### src/rtl/multi_ranger_pkg.sv
// ----------------------------------------------------------------------------
// ranger_pkg
// Shared definitions for the multi-channel ultrasonic ranger:
//   - FSM state codes (kept as plain localparam constants so the encoding is
//     stable and visible in waveforms of older tools)
//   - default cycle constants for a 100 MHz system clock
// No ports; imported by multi_ranger and prox_encode.
// ----------------------------------------------------------------------------
package ranger_pkg;

    typedef logic [2:0] state_t;

    localparam state_t ST_IDLE      = 3'd0;
    localparam state_t ST_TRIG      = 3'd1;
    localparam state_t ST_WAIT_RISE = 3'd2;
    localparam state_t ST_MEASURE   = 3'd3;
    localparam state_t ST_REPORT    = 3'd4;
    localparam state_t ST_GAP       = 3'd5;

    // Defaults for HC-SR04-style sensors at 100 MHz.
    localparam int DEF_N_CH         = 2;
    localparam int DEF_TRIG_CYC     = 1000;      // 10 us trigger pulse
    localparam int DEF_RISE_TO_CYC  = 100000;    // 1 ms for the echo to start
    localparam int DEF_ECHO_MAX_CYC = 4000000;   // 40 ms longest echo
    localparam int DEF_GAP_CYC      = 6000000;   // 60 ms between slots
    localparam int DEF_BASE_CYC     = 6029;      // first proximity threshold
    localparam int DEF_LEVELS       = 8;
    localparam int DEF_CNT_W        = 23;

endpackage

### src/rtl/multi_ranger_prox_encode.sv
// ----------------------------------------------------------------------------
// prox_encode
// Combinational thermometer encoder for one echo measurement.
//   cycles_i  [CNT_W-1:0]  measured echo width in clock cycles
//   timeout_i              measurement ended by timeout (forces all ones)
//   therm_o   [LEVELS-1:0] thermometer: bit 0 always set, bit j (j>=1) set
//                          when cycles_i > BASE_CYC << (j-1)
// A shorter echo means a closer object, but the thermometer counts "distance
// bands passed": more bits set = farther away or no echo at all.
// ----------------------------------------------------------------------------
module prox_encode
    import ranger_pkg::*;
#(
    parameter int CNT_W    = DEF_CNT_W,
    parameter int LEVELS   = DEF_LEVELS,
    parameter int BASE_CYC = DEF_BASE_CYC
)
(
    input  logic [CNT_W-1:0]  cycles_i,
    input  logic              timeout_i,
    output logic [LEVELS-1:0] therm_o
);

    // Thresholds grow to BASE_CYC << (LEVELS-2); widening the compare by
    // LEVELS bits keeps every shifted threshold representable.
    localparam int WIDE = CNT_W + LEVELS;

    logic [WIDE-1:0] cycles_wide;

    assign cycles_wide = {{LEVELS{1'b0}}, cycles_i};
    assign therm_o[0]  = 1'b1;

    genvar gi;
    generate
        for (gi = 1; gi < LEVELS; gi++) begin : g_lvl
            localparam logic [WIDE-1:0] THR = WIDE'(BASE_CYC) << (gi - 1);
            assign therm_o[gi] = timeout_i || (cycles_wide > THR);
        end
    endgenerate

endmodule

### src/rtl/multi_ranger.sv
// ----------------------------------------------------------------------------
// multi_ranger
// Round-robin controller for N_CH ultrasonic rangers. Each slot fires one
// trigger pulse, times the echo of that channel, reports it and updates the
// channel's proximity thermometer, then idles GAP_CYC cycles.
// Ports:
//   clk, rst_n           100 MHz clock, asynchronous active-low reset
//   enable               keep sequencing; when low, finish slot and park
//   echo [N_CH-1:0]      raw asynchronous echo lines
//   trigger [N_CH-1:0]   trigger pulses (one-hot or zero)
//   meas_valid           one-cycle strobe when a slot completes
//   meas_ch [2:0]        channel of the completed slot
//   meas_cycles          echo width in cycles (saturated, 0 on rise timeout)
//   meas_timeout         slot ended by timeout
//   prox [N_CH*LEVELS-1:0] per-channel thermometers, channel c at c*LEVELS
// ----------------------------------------------------------------------------
module multi_ranger
    import ranger_pkg::*;
#(
    parameter int N_CH         = DEF_N_CH,
    parameter int TRIG_CYC     = DEF_TRIG_CYC,
    parameter int RISE_TO_CYC  = DEF_RISE_TO_CYC,
    parameter int ECHO_MAX_CYC = DEF_ECHO_MAX_CYC,
    parameter int GAP_CYC      = DEF_GAP_CYC,
    parameter int BASE_CYC     = DEF_BASE_CYC,
    parameter int LEVELS       = DEF_LEVELS,
    parameter int CNT_W        = DEF_CNT_W
)
(
    input  logic                     clk,
    input  logic                     rst_n,
    input  logic                     enable,
    input  logic [N_CH-1:0]          echo,
    output logic [N_CH-1:0]          trigger,
    output logic                     meas_valid,
    output logic [2:0]               meas_ch,
    output logic [CNT_W-1:0]         meas_cycles,
    output logic                     meas_timeout,
    output logic [N_CH*LEVELS-1:0]   prox
);

    localparam logic [CNT_W-1:0] TRIG_LAST = CNT_W'(TRIG_CYC - 1);
    localparam logic [CNT_W-1:0] RISE_LAST = CNT_W'(RISE_TO_CYC - 1);
    localparam logic [CNT_W-1:0] ECHO_MAX  = CNT_W'(ECHO_MAX_CYC);
    localparam logic [CNT_W-1:0] ECHO_LAST = CNT_W'(ECHO_MAX_CYC - 1);
    localparam logic [CNT_W-1:0] GAP_LAST  = CNT_W'(GAP_CYC - 1);
    localparam logic [CNT_W-1:0] CNT_ONE   = CNT_W'(1);
    localparam logic [2:0]       CH_LAST   = 3'(N_CH - 1);

    // ------------------------------------------------------------------
    // Echo synchronisers (all channels, so a channel switch sees settled data)
    // ------------------------------------------------------------------
    logic [N_CH-1:0] sync1_q;
    logic [N_CH-1:0] sync2_q;

    always_ff @(posedge clk or negedge rst_n) begin
        if (!rst_n) begin
            sync1_q <= '0;
            sync2_q <= '0;
        end else begin
            sync1_q <= echo;
            sync2_q <= sync1_q;
        end
    end

    // ------------------------------------------------------------------
    // State registers
    // ------------------------------------------------------------------
    state_t           state_q, state_d;
    logic [CNT_W-1:0] cnt_q, cnt_d;
    logic [2:0]       ch_q, ch_d;
    logic             armed_q, armed_d;
    logic             timeout_d;
    logic             echo_act;
    logic             rise;
    logic             report_load;
    logic [N_CH-1:0]  trigger_q, trigger_d;

    // Only the active channel's synchronised echo matters.
    always_comb begin
        echo_act = 1'b0;
        for (int i = 0; i < N_CH; i++) begin
            if (ch_q == 3'(i)) begin
                echo_act = sync2_q[i];
            end
        end
    end

    // armed_q records that echo was seen low while in WAIT_RISE, so an echo
    // still high from a previous (timed-out) slot cannot count as a rise.
    assign rise = armed_q && echo_act;

    always_comb begin
        armed_d = 1'b0;
        if (state_q == ST_WAIT_RISE && state_d == ST_WAIT_RISE) begin
            armed_d = armed_q || !echo_act;
        end
    end

    always_comb begin
        state_d   = state_q;
        cnt_d     = cnt_q;
        ch_d      = ch_q;
        timeout_d = 1'b0;
        case (state_q)
            ST_IDLE: begin
                if (enable) begin
                    state_d = ST_TRIG;
                    cnt_d   = '0;
                end
            end
            ST_TRIG: begin
                if (cnt_q >= TRIG_LAST) begin
                    state_d = ST_WAIT_RISE;
                    cnt_d   = '0;
                end else begin
                    cnt_d = cnt_q + CNT_ONE;
                end
            end
            ST_WAIT_RISE: begin
                // A rise on the last allowed cycle still wins over timeout.
                if (rise) begin
                    state_d = ST_MEASURE;
                    cnt_d   = CNT_ONE;
                end else if (cnt_q >= RISE_LAST) begin
                    state_d   = ST_REPORT;
                    cnt_d     = '0;
                    timeout_d = 1'b1;
                end else begin
                    cnt_d = cnt_q + CNT_ONE;
                end
            end
            ST_MEASURE: begin
                if (!echo_act) begin
                    state_d = ST_REPORT;
                end else if (cnt_q >= ECHO_LAST) begin
                    // Give up without waiting for the echo to fall.
                    state_d   = ST_REPORT;
                    cnt_d     = ECHO_MAX;
                    timeout_d = 1'b1;
                end else begin
                    cnt_d = cnt_q + CNT_ONE;
                end
            end
            ST_REPORT: begin
                state_d = ST_GAP;
                cnt_d   = '0;
            end
            ST_GAP: begin
                if (cnt_q >= GAP_LAST) begin
                    cnt_d   = '0;
                    ch_d    = (ch_q >= CH_LAST) ? 3'd0 : ch_q + 3'd1;
                    state_d = enable ? ST_TRIG : ST_IDLE;
                end else begin
                    cnt_d = cnt_q + CNT_ONE;
                end
            end
            default: begin
                state_d = ST_IDLE;
                cnt_d   = '0;
            end
        endcase
    end

    // Result registers are loaded on the edge that enters REPORT, so the
    // strobe is visible during the REPORT cycle: two synchroniser cycles plus
    // one FSM cycle after the raw echo falls.
    assign report_load = (state_d == ST_REPORT);

    always_comb begin
        trigger_d = '0;
        for (int i = 0; i < N_CH; i++) begin
            trigger_d[i] = (state_d == ST_TRIG) && (ch_d == 3'(i));
        end
    end

    always_ff @(posedge clk or negedge rst_n) begin
        if (!rst_n) begin
            state_q   <= ST_IDLE;
            cnt_q     <= '0;
            ch_q      <= 3'd0;
            armed_q   <= 1'b0;
            trigger_q <= '0;
        end else begin
            state_q   <= state_d;
            cnt_q     <= cnt_d;
            ch_q      <= ch_d;
            armed_q   <= armed_d;
            trigger_q <= trigger_d;
        end
    end

    assign trigger = trigger_q;

    // ------------------------------------------------------------------
    // Measurement report
    // ------------------------------------------------------------------
    logic             meas_valid_q;
    logic [2:0]       meas_ch_q;
    logic [CNT_W-1:0] meas_cycles_q;
    logic             meas_timeout_q;
    logic [LEVELS-1:0] enc_therm;

    always_ff @(posedge clk or negedge rst_n) begin
        if (!rst_n) begin
            meas_valid_q   <= 1'b0;
            meas_ch_q      <= 3'd0;
            meas_cycles_q  <= '0;
            meas_timeout_q <= 1'b0;
        end else begin
            meas_valid_q <= report_load;
            if (report_load) begin
                meas_ch_q      <= ch_q;
                meas_cycles_q  <= cnt_d;
                meas_timeout_q <= timeout_d;
            end
        end
    end

    assign meas_valid   = meas_valid_q;
    assign meas_ch      = meas_ch_q;
    assign meas_cycles  = meas_cycles_q;
    assign meas_timeout = meas_timeout_q;

    // Encode the value being loaded so prox and meas_* update together.
    prox_encode #(
        .CNT_W    (CNT_W),
        .LEVELS   (LEVELS),
        .BASE_CYC (BASE_CYC)
    ) u_prox_encode (
        .cycles_i  (cnt_d),
        .timeout_i (timeout_d),
        .therm_o   (enc_therm)
    );

    // One holding register per channel; each keeps its value until that
    // channel reports again.
    genvar gi;
    generate
        for (gi = 0; gi < N_CH; gi++) begin : g_prox
            logic [LEVELS-1:0] lvl_q;

            always_ff @(posedge clk or negedge rst_n) begin
                if (!rst_n) begin
                    lvl_q <= '0;
                end else if (report_load && ch_q == 3'(gi)) begin
                    lvl_q <= enc_therm;
                end
            end

            assign prox[gi*LEVELS +: LEVELS] = lvl_q;
        end
    endgenerate

endmodule

### config.mk
export PLATFORM = asap7
export DESIGN_NAME = multi_ranger
export DESIGN_NICKNAME = d
export VERILOG_FILES = /design/src/rtl/multi_ranger_pkg.sv /design/src/rtl/multi_ranger_prox_encode.sv /design/src/rtl/multi_ranger.sv
export SDC_FILE = /design/constraint.sdc
export NUM_CORES = 1
export LEC_CHECK = 0
export ABC_AREA = 1
export BUFFER_PORTS_ARGS = -buffer_cell BUFx2_ASAP7_75t_R
export CORE_ASPECT_RATIO = 1.4
export CORE_MARGIN = 2
export CORE_UTILIZATION = 35
export CORNER = TC
export CTS_CLUSTER_SIZE = 14
export DETAILED_ROUTE_END_ITERATION = 10
export PLACE_DENSITY = 0.55
export SLEW_MARGIN = 20
export SYNTH_ARGS = -nofsm -noshare
export SYNTH_HDL_FRONTEND = slang
export SYNTH_SLANG_ARGS = --single-unit
export TNS_END_PERCENT = 50
### constraint.sdc
# times in ps, capacitances in fF
create_clock -name clk -period 555 [get_ports clk]
set_clock_uncertainty 15 [all_clocks]
set_input_delay 0 -clock clk [delete_from_list [all_inputs] [get_ports clk]]
set_output_delay 0 -clock clk [all_outputs]
set_load 2 [all_outputs]
==> impl_metrics.yaml, run 1 <==
run_status:
  run_status: "finished, final reports clean"
worst_setup_path:
  r2r_slack_ps: 22
  cp-start-kind: "flip-flop"
  crit_fanout: 13
  r2r_cells: 15
  r2r-start: "cnt_q[12]"
  cp-end-kind: "flip-flop"
  crit_type: "flip-flop to flip-flop"
  worstPathArrival_ps: 566
  regToRegEndpoint: "g_prox[1].lvl_q[6]"
  worst_ep_required_time_ps: 588
timing:
  rsz0062_at_grt: "true"
  setup_viol: 0
  finalCritPeriodShare_pct: 96.0
  fin_ws_ps: 22.0
  min_period_ps: 533
  worstMarginPinSlew_ps: 203
  finalMaxSlewViolations: 0
  fmax_mhz: 1880
  relSlewSlack_pct: 36.6
  hold_viol: 0
power:
  p_per_area_nw_per_um2: 6890
  p_leak_nw: 81.9
  vdd_drop_max_uv: 1780
run:
  drv_cap: 0
final_layout:
  final_cell_mix: "INVx1 (135), NOR2x1 (112), DFFASRHQNx1 (80), TIEHIx1 (80), NAND2x1 (76)"
  multiInputGateArea_um2: 48.3
  antenna_cells: 0
  seq_area_um2: 30.3
  mostFrequentLayoutCell: "INVx1"
  fin_cells: 1022
  drive_gt1_share_pct: 24.4
  fin_util_pct: 42.4
  final_nets: 886
  syn_to_final_growth_pct: 18.3
  nFillCells: 1348
min_path:
  hold_path_class: "input pin to flip-flop"
  hp-start: "enable"
  hold_depth: 7
  holdPathEnd: "cnt_q[21]"
place:
  place.detailed.hpwl_mm: 1.66
  place.gp.congestion: 0.547
  portBuffers: 50
  pre_cts_ws_ps: 23.8
  dp_cells: 987
synthesis:
  syn-mean-instance-area_um2: 0.123
  yosysTopAreaCell: "DFFASRHQNx1"
  ys_ff_latch: 80
  synthTopCellsByArea: "DFFASRHQNx1 (35%), NOR2x1 (11%), NAND2x1 (7.6%)"
  ys_types: 32
  postSynthCellCount: 710
  synth_warnings: 1
  synth_top_cell_area_share_pct: 34.8
  syn_area_um2: 87.1
  seq_area_frac_synth_pct: 34.8
clocking:
  clkTransAtPathRegs_ps: 32
  cts_resized: 0
  htreeDepth: 3
  root_buffer: "BUFx4"
  clk_latency_ps: 69
  postCtsSetupRepairBufs: 0
  cts_tree: "done"
  clkSinkCount: 80
  clockBufferDepth: 2
  cts_made_buffers: 9
global_routing:
  grt_pass1_vias: 5677
  grt_pass1_wl_mm: 3.16
  grt-ovfl-total: 0
  groute.usage.overall_pct: 6.53
  use_m2_pct: 12.9
  use_m4_pct: 1.25
  busiest_layer: "M3"
  grt_use_m3_pct: 15.4
  grt_start_max_net_pins: 45
die:
  die_area_um2: 393
  die-width_um: 17.3
  die_h_um: 22.7
  rows: 68
  coreArea_um2: 243
  pin_count: 51
  start_util_pct: 35.8
drt:
  drt_pass1_iterations: 2
  viasPerCell: 6.02
  wl_mm: 2.07
  num_vias: 6155
  remaining_drc_errors: 0
  wire_per_inst_um: 2.03
  initialDrtViolationCount: 81
  postRouteAntennaNets: 0
[repair_timing]
item                                   4_1_cts  5_1_grt
hold buffers                                19        0
setup endpoints to repair                    0        2
endpoints found under the hold margin       52        0
[cell type report]
class	instances	share of cell area (%)
clock buffer	11	1.26
timing repair buffer	104	7.91
tie	80	3.40
tap	136	3.85
inverter	141	6.09
sequential	80	29.4
multi-input combinational	465	46.9
clock inverter	5	1.13
[cell usage after synthesis]
master / instances
OR2x2: 2
AOI211x1: 2
INVx2: 5
BUFx5: 1
INVx1: 135
XOR2x2: 15
AO21x1: 33
NAND2x1: 76
TIEHIx1: 1
NOR3x1: 12
INVx3: 1
OAI21x1: 29
NAND3x1: 23
AND4x1: 3
AO221x1: 2
BUFx4f: 1
OR5x1: 1
NOR2x1: 112
NAND2x2: 4
DFFASRHQNx1: 80
AOI21x1: 44
NOR2x2: 8
BUFx2: 14
BUFx3: 3
AND3x1: 20
OR4x1: 2
AND2x2: 45
AOI22x1: 7
BUFx6f: 4
OR3x1: 6
OA21x2: 16
AO22x1: 3
[power breakdown]
group	internal [mW]	switching (mW)
registers	0.167	0.0160
logic	0.146	0.260
clock network	0.0489	0.0711
total	0.362	0.347
[metal layers]
| layer | vias to the layer above | wire [um] |
|---|---|---|
| M7 | - | 0 |
| M6 | 0 | 0 |
| M5 | 0 | 55 |
| M4 | 48 | 93 |
| M3 | 194 | 1170 |
| M2 | 3457 | 747 |
| M1 | 2456 | - |
[logic make-up after synthesis]
| family | share of synthesized area (%) |
|---|---|
| compound gates | 17.3 |
| xor+xnor | 2.76 |
| buf+inv | 9.61 |
| flops | 34.8 |
| other cells | 0.0502 |
| simple gates | 35.4 |
[worst max path at each step]
stage | slack (ps) | cells after the start | end | from
floorplan | 37 | 16 | g_prox[0].lvl_q[6] | cnt_q[14]
global placement | 28 | 17 | g_prox[1].lvl_q[2] | cnt_q[5]
detailed placement | 24 | 17 | g_prox[1].lvl_q[2] | cnt_q[5]
CTS | 24 | 17 | g_prox[0].lvl_q[2] | cnt_q[5]
global route | -0.5 | 15 | g_prox[1].lvl_q[6] | cnt_q[12]
finish | 22 | 15 | g_prox[1].lvl_q[6] | cnt_q[12]
[worst max-delay path: stages (launching register included)]
cell and delay (ps):
DFFASRHQNx1 88, INVx1 34, NOR2x1 27, OAI21x1 14
NAND2x1 12, NAND2x1 15, NOR2x1 23, NAND3x1 39
NAND2x2 42, AOI21x1 36, NOR2x1 38, NAND3x1 31
NOR2x1 27, NAND3x1 26, AOI21x1 19, AOI21x1 16
[stage by stage]
step / hold WS, ps / power [mW] / cell area [um2] / TNS [ps]
floorplan: -36.2 / 0.519 / 90.5 / 0
global placement: -9.45 / 0.595 / 99.1 / 0
detailed placement: -9.38 / 0.595 / 99.1 / 0
CTS: 4.40 / 0.717 / 103 / 0
global route: 4.40 / 0.745 / 103 / -0.758
finish: 6.68 / 0.709 / 103 / 0
[state kept, by name (all words and copies together), names as in the netlist]
signal and flops:
state_q 3, ch_q 3, cnt_q 23, meas_valid 1, g_prox.lvl_q 16, sync2_q 2, trigger 2, meas_cycles 23
meas_timeout 1, sync1_q 2, armed_q 1, meas_ch 3
Power figures use the tool's default switching activity.
==> inputs of run 2 (changes only) <==
--- a/config.mk
+++ b/config.mk
@@ -13,6 +13,7 @@
 export CORNER = TC
 export CTS_CLUSTER_SIZE = 14
 export DETAILED_ROUTE_END_ITERATION = 10
+export GPL_TIMING_DRIVEN = 0
 export PLACE_DENSITY = 0.55
 export SLEW_MARGIN = 20
 export SYNTH_ARGS = -nofsm -noshare
==> run 2 against run 1 <==
  * Wire length is 1.8% lower
  * Sequential power barely moved
  * Cell area up 1.0%
  * Largest power group unchanged
  * First-iteration DRC count is 57% higher
  * Via count up 1.4%
  * Flip-flop and latch count did not move
  * Final cell count grew 0.78%
  * Utilization grew 0.44 points
==> impl_metrics.yaml, run 2 (synthesis results as in run 1) <==
final_layout:
  syn_to_final_growth_pct: 19.5
  seq_area_um2: 30.3
  antenna_cells: 0
  mostFrequentLayoutCell: "INVx1"
  fin_util_pct: 42.8
  final_cell_mix: "INVx1 (132), NOR2x1 (110), BUFx2 (83)"
  drive_gt1_share_pct: 25.8
  nFillCells: 1346
  final_nets: 894
  multiInputGateArea_um2: 48.6
clocking:
  cts_tree: "done"
  clkSinkCount: 80
  clkTransAtPathRegs_ps: 28
  clk_latency_ps: 67
  clockBufferDepth: 2
  cts_made_buffers: 9
  root_buffer: "BUFx4"
  htreeDepth: 3
worst_setup_path:
  cp-start-kind: "flip-flop"
  worstPathArrival_ps: 567
  crit_fanout: 10
  cpMaxStageDelayCell: "DFFASRHQNx1"
  r2r_cells: 16
  cp-end-kind: "flip-flop"
  worst_ep_required_time_ps: 588
  path_cells: "INVx1 > AND2x2 > OR3x1 > BUFx4f > INVx1 > BUFx2 > NAND3x2 > BUFx3 > AND2x2 > NOR2x1 > BUFx2 > NOR2x1 > AND2x2 > BUFx5 > NOR2x1 > AOI21x1"
  path_depth: 16
  crit_type: "flip-flop to flip-flop"
  crit_path_max_incr_delay_ps: 76
  critical_path.top_delay_family: "buffers and inverters"
  path_buf_inv: 7
drt:
  wl_m3_mm: 1.15
  wl_m2_um: 728
  wl_m4_um: 99
  wl_mm: 2.03
  top_layer: "M5"
  initialDrtViolationCount: 127
  num_vias: 6239
  postRouteAntennaNets: 0
  viasPerCell: 6.06
  wire_per_inst_um: 1.97
  remaining_drc_errors: 0
  drt_pass1_iterations: 3
timing:
  relSlewSlack_pct: 73.0
  setup_viol: 0
  setup_tns_ps: 0
  fmax_mhz: 1880
  worstMarginPinSlew_ps: 86.5
  finalCritPeriodShare_pct: 96.1
  rsz0062_at_grt: "false"
  min_period_ps: 533
  hold_viol: 0
  finalMaxSlewViolations: 0
min_path:
  hold_depth: 5
  hold_path_class: "input pin to flip-flop"
place:
  portBuffers: 50
  place.detailed.hpwl_mm: 1.60
  place.gp.congestion: 0.546
global_routing:
  grt_start_max_net_pins: 36
  grt-ovfl-total: 0
  groute.usage.overall_pct: 6.35
  grt_pass1_wl_mm: 3.11
  grt_pass1_vias: 5744
die:
  die_area_um2: 393
  die_h_um: 22.7
  die-width_um: 17.3
  coreArea_um2: 243
  rows: 68
  pin_count: 51
  start_util_pct: 35.8
power:
  p_per_area_nw_per_um2: 6930
  vdd_drop_max_uv: 1900
  p_leak_nw: 84.0
  total_power_uw: 722
run:
  drv_cap: 0
run_status:
  run_status: "finished, final reports clean"
[run 2: final timing paths]
check | slack (ps) | startpoint | endpoint
max reg2reg | 22 | ch_q[0] | g_prox[1].lvl_q[4]
min reg2reg | 27 | sync1_q[1] | sync2_q[1]
max | 22 | ch_q[0] | g_prox[1].lvl_q[4]
min | 7 | enable | state_q[0]
min in group asynchronous | 11 | rst_n | meas_ch[2]
max in group asynchronous | 471 | rst_n | state_q[1]
[run 2: where the power goes]
| group | internal (mW) | switching, mW | leakage, nW |
|---|---|---|---|
| Sequential | 0.167 | 0.0162 | 12.6 |
| Clock | 0.0478 | 0.0672 | 2.17 |
| Combinational | 0.156 | 0.267 | 69.2 |
| Total | 0.371 | 0.351 | 84.0 |
[run 2: through the flow]
stage	hold slack [ps]	cell area, um2	cells	setup slack [ps]
6_report	7.03	104	1030	21.7
5_1_grt	4.72	104	1030	1.33
4_1_cts	3.66	103	1018	5.52
3_5_place_dp	-9.84	98.8	977	-39.6
3_3_place_gp	-9.50	98.1	975	-39.9
2_1_floorplan	-36.2	90.5	789	37.1
[run 2: tightest hold or removal path, stage by stage]
cell and delay [ps]:
BUFx2 14, BUFx2 16, BUFx2 17, OA21x2 19
OR5x1 20
[run 2: cell type report]
type	count	area share, %
Inverter	141	6.07
Buffer	23	2.03
Tie cell	80	3.36
Sequential cell	80	29.1
Clock inverter	4	0.616
Tap cell	136	3.81
Multi-Input combinational cell	465	46.7
Clock buffer	12	1.29
Timing Repair Buffer	89	6.96
[run 2: per-layer routing]
metal,vias up,GRT usage (%)
M2,3519,12.6
M4,44,1.33
M1,2471,-
M7,-,0
M6,0,0
M3,205,14.9
M5,0,1.60
[run 2: timing repair]
action | CTS | global route
pin swaps | 1 | 2
hold buffers | 20 | 0
gates resized for setup | 3 | 5
endpoints found under the hold margin | 89 | 0
setup buffers | 5 | 12
endpoints found under the setup margin | 14 | 13
==> inputs of run 3 (changes only) <==
--- a/config.mk
+++ b/config.mk
@@ -7,7 +7,8 @@
 export LEC_CHECK = 0
 export ABC_AREA = 1
 export BUFFER_PORTS_ARGS = -buffer_cell BUFx2_ASAP7_75t_R
-export CORE_ASPECT_RATIO = 1.4
+export CAP_MARGIN = 20
+export CORE_ASPECT_RATIO = 0.5
 export CORE_MARGIN = 2
 export CORE_UTILIZATION = 35
 export CORNER = TC
==> run 3 against run 2 <==
  * Clock power grew 30%
  * Power increased by 4.6%
  * Global-route usage fell by 0.11 points
  * Largest power group unchanged
  * Highest routed layer unchanged
==> impl_metrics.yaml, run 3 (synthesis results as in run 1) <==
run_status:
  run_status: "finished, final reports clean"
final_layout:
  design_area_um2: 103
  antenna_cells: 0
  nFillCells: 1313
  multiInputGateArea_um2: 48.5
  syn_to_final_growth_pct: 17.9
  final_cell_mix: "INVx1 (132), NOR2x1 (110), DFFASRHQNx1 (80), TIEHIx1 (80), BUFx2 (78)"
  mostFrequentLayoutCell: "INVx1"
  seq_area_um2: 30.3
  drive_gt1_share_pct: 25.4
  final_nets: 890
die:
  rows: 40
  die-width_um: 26.3
  pin_count: 51
  coreArea_um2: 240
  die_area_um2: 399
  die_h_um: 15.2
  start_util_pct: 36.2
timing:
  fmax_mhz: 1870
  finalMaxSlewViolations: 0
  finalCritPeriodShare_pct: 96.6
  hold_viol: 0
  worstMarginPinSlew_ps: 117
  min_period_ps: 536
  setup_tns_ps: 0
  setup_viol: 0
  relSlewSlack_pct: 63.4
drt:
  num_vias: 6336
  wl_mm: 2.02
  initialDrtViolationCount: 78
  drt_pass1_iterations: 4
  viasPerCell: 6.53
  postRouteAntennaNets: 0
  remaining_drc_errors: 0
  wire_per_inst_um: 2.08
worst_setup_path:
  crit_fanout: 10
  worst_ep_required_time_ps: 577
  cp-end-kind: "flip-flop"
  worstPathArrival_ps: 558
  r2r-start: "ch_q[1]"
  cp-start-kind: "flip-flop"
  r2r_slack_ps: 19
  r2r_cells: 17
  crit_type: "flip-flop to flip-flop"
  regToRegEndpoint: "g_prox[0].lvl_q[2]"
clocking:
  clkTransAtPathRegs_ps: 16
  cts_tree: "done"
  cts_made_buffers: 9
  htreeDepth: 3
  root_buffer: "BUFx8"
  clkSinkCount: 80
  clockBufferDepth: 2
  clk_latency_ps: 57
global_routing:
  grt-ovfl-total: 0
  grt_start_max_net_pins: 37
  grt_pass1_vias: 5793
  groute.usage.overall_pct: 6.24
  grt_pass1_wl_mm: 3.12
power:
  p_leak_nw: 85.3
  p_per_area_nw_per_um2: 7350
  vdd_drop_max_uv: 2600
place:
  place.gp.congestion: 0.580
  portBuffers: 50
  place.detailed.hpwl_mm: 1.58
  place_area_um2: 97.1
min_path:
  hold_depth: 6
  hp-start: "enable"
  hold_path_class: "input pin to flip-flop"
  holdPathEnd: "cnt_q[21]"
run:
  drv_cap: 0
## run 3: power by group
part / internal (mW) / switching, mW
Sequential: 0.168 / 0.0166
Combinational: 0.153 / 0.267
Clock: 0.0846 / 0.0650
## run 3: how the worst max path moves through the flow
stage / from / endpoint / slack (ps) / depth (start not counted)
finish: ch_q[1] / g_prox[0].lvl_q[2] / 19 / 17
global placement: cnt_q[14] / g_prox[0].lvl_q[6] / -31 / 16
detailed placement: cnt_q[14] / g_prox[0].lvl_q[6] / -36 / 16
CTS: ch_q[0] / g_prox[0].lvl_q[2] / 6 / 18
floorplan: cnt_q[14] / g_prox[0].lvl_q[6] / 37 / 16
global route: ch_q[1] / g_prox[0].lvl_q[2] / -0.09 / 17
## run 3: metal layers
layer | wire, um | vias to the layer above | track usage [%]
M7 | 0 | - | 0
M4 | 150 | 57 | 2.01
M1 | - | 2464 | -
M6 | 0 | 0 | 0
M2 | 883 | 3534 | 14.9
M3 | 928 | 281 | 11.9
M5 | 61 | 0 | 1.58
## run 3: critical path, stage by stage, from the launching register on
cell         delay, ps
DFFASRHQNx1         73
NAND2x1             33
OR3x1               25
BUFx4f              24
INVx1               15
BUFx2               37
NAND3x1             37
BUFx3               38
NAND2x1             20
NAND2x1             17
AOI21x1             12
NAND2x1             27
NOR2x2              32
NAND3x1             33
NOR2x1              23
NAND2x1             18
AOI21x1             15
AOI21x1             14
## run 3: metrics by stage
step                worst slack (ps)  cells  hold slack, ps  util (%)  power, mW
finish                          19.1    970            5.15      42.7      0.755
global route                 -0.0910    970            3.59      42.7      0.790
global placement               -30.8    919           -9.53      40.2      0.592
floorplan                       37.1    789           -36.2         -      0.519
CTS                             6.42    961            2.13      42.3      0.757
detailed placement             -35.8    921           -9.48      40.4      0.595
## run 3: area by class of cell
type                            instances  area share, %
Buffer                                 23           2.06
Multi-Input combinational cell        465           47.2
Tap cell                               80           2.27
Timing Repair Buffer                   85           6.83
Sequential cell                        80           29.5
Clock buffer                           13           2.27
Inverter                              141           6.15
Tie cell                               80           3.41
Clock inverter                          3          0.241
## run 3: what timing repair did
action | 4_1_cts | 5_1_grt
hold buffers | 16 | 0
hold endpoints to repair | 85 | 0
setup buffers | 8 | 9
endpoints found under the setup margin | 12 | 12
resized for setup | 3 | 4
pin swaps | 2 | 3
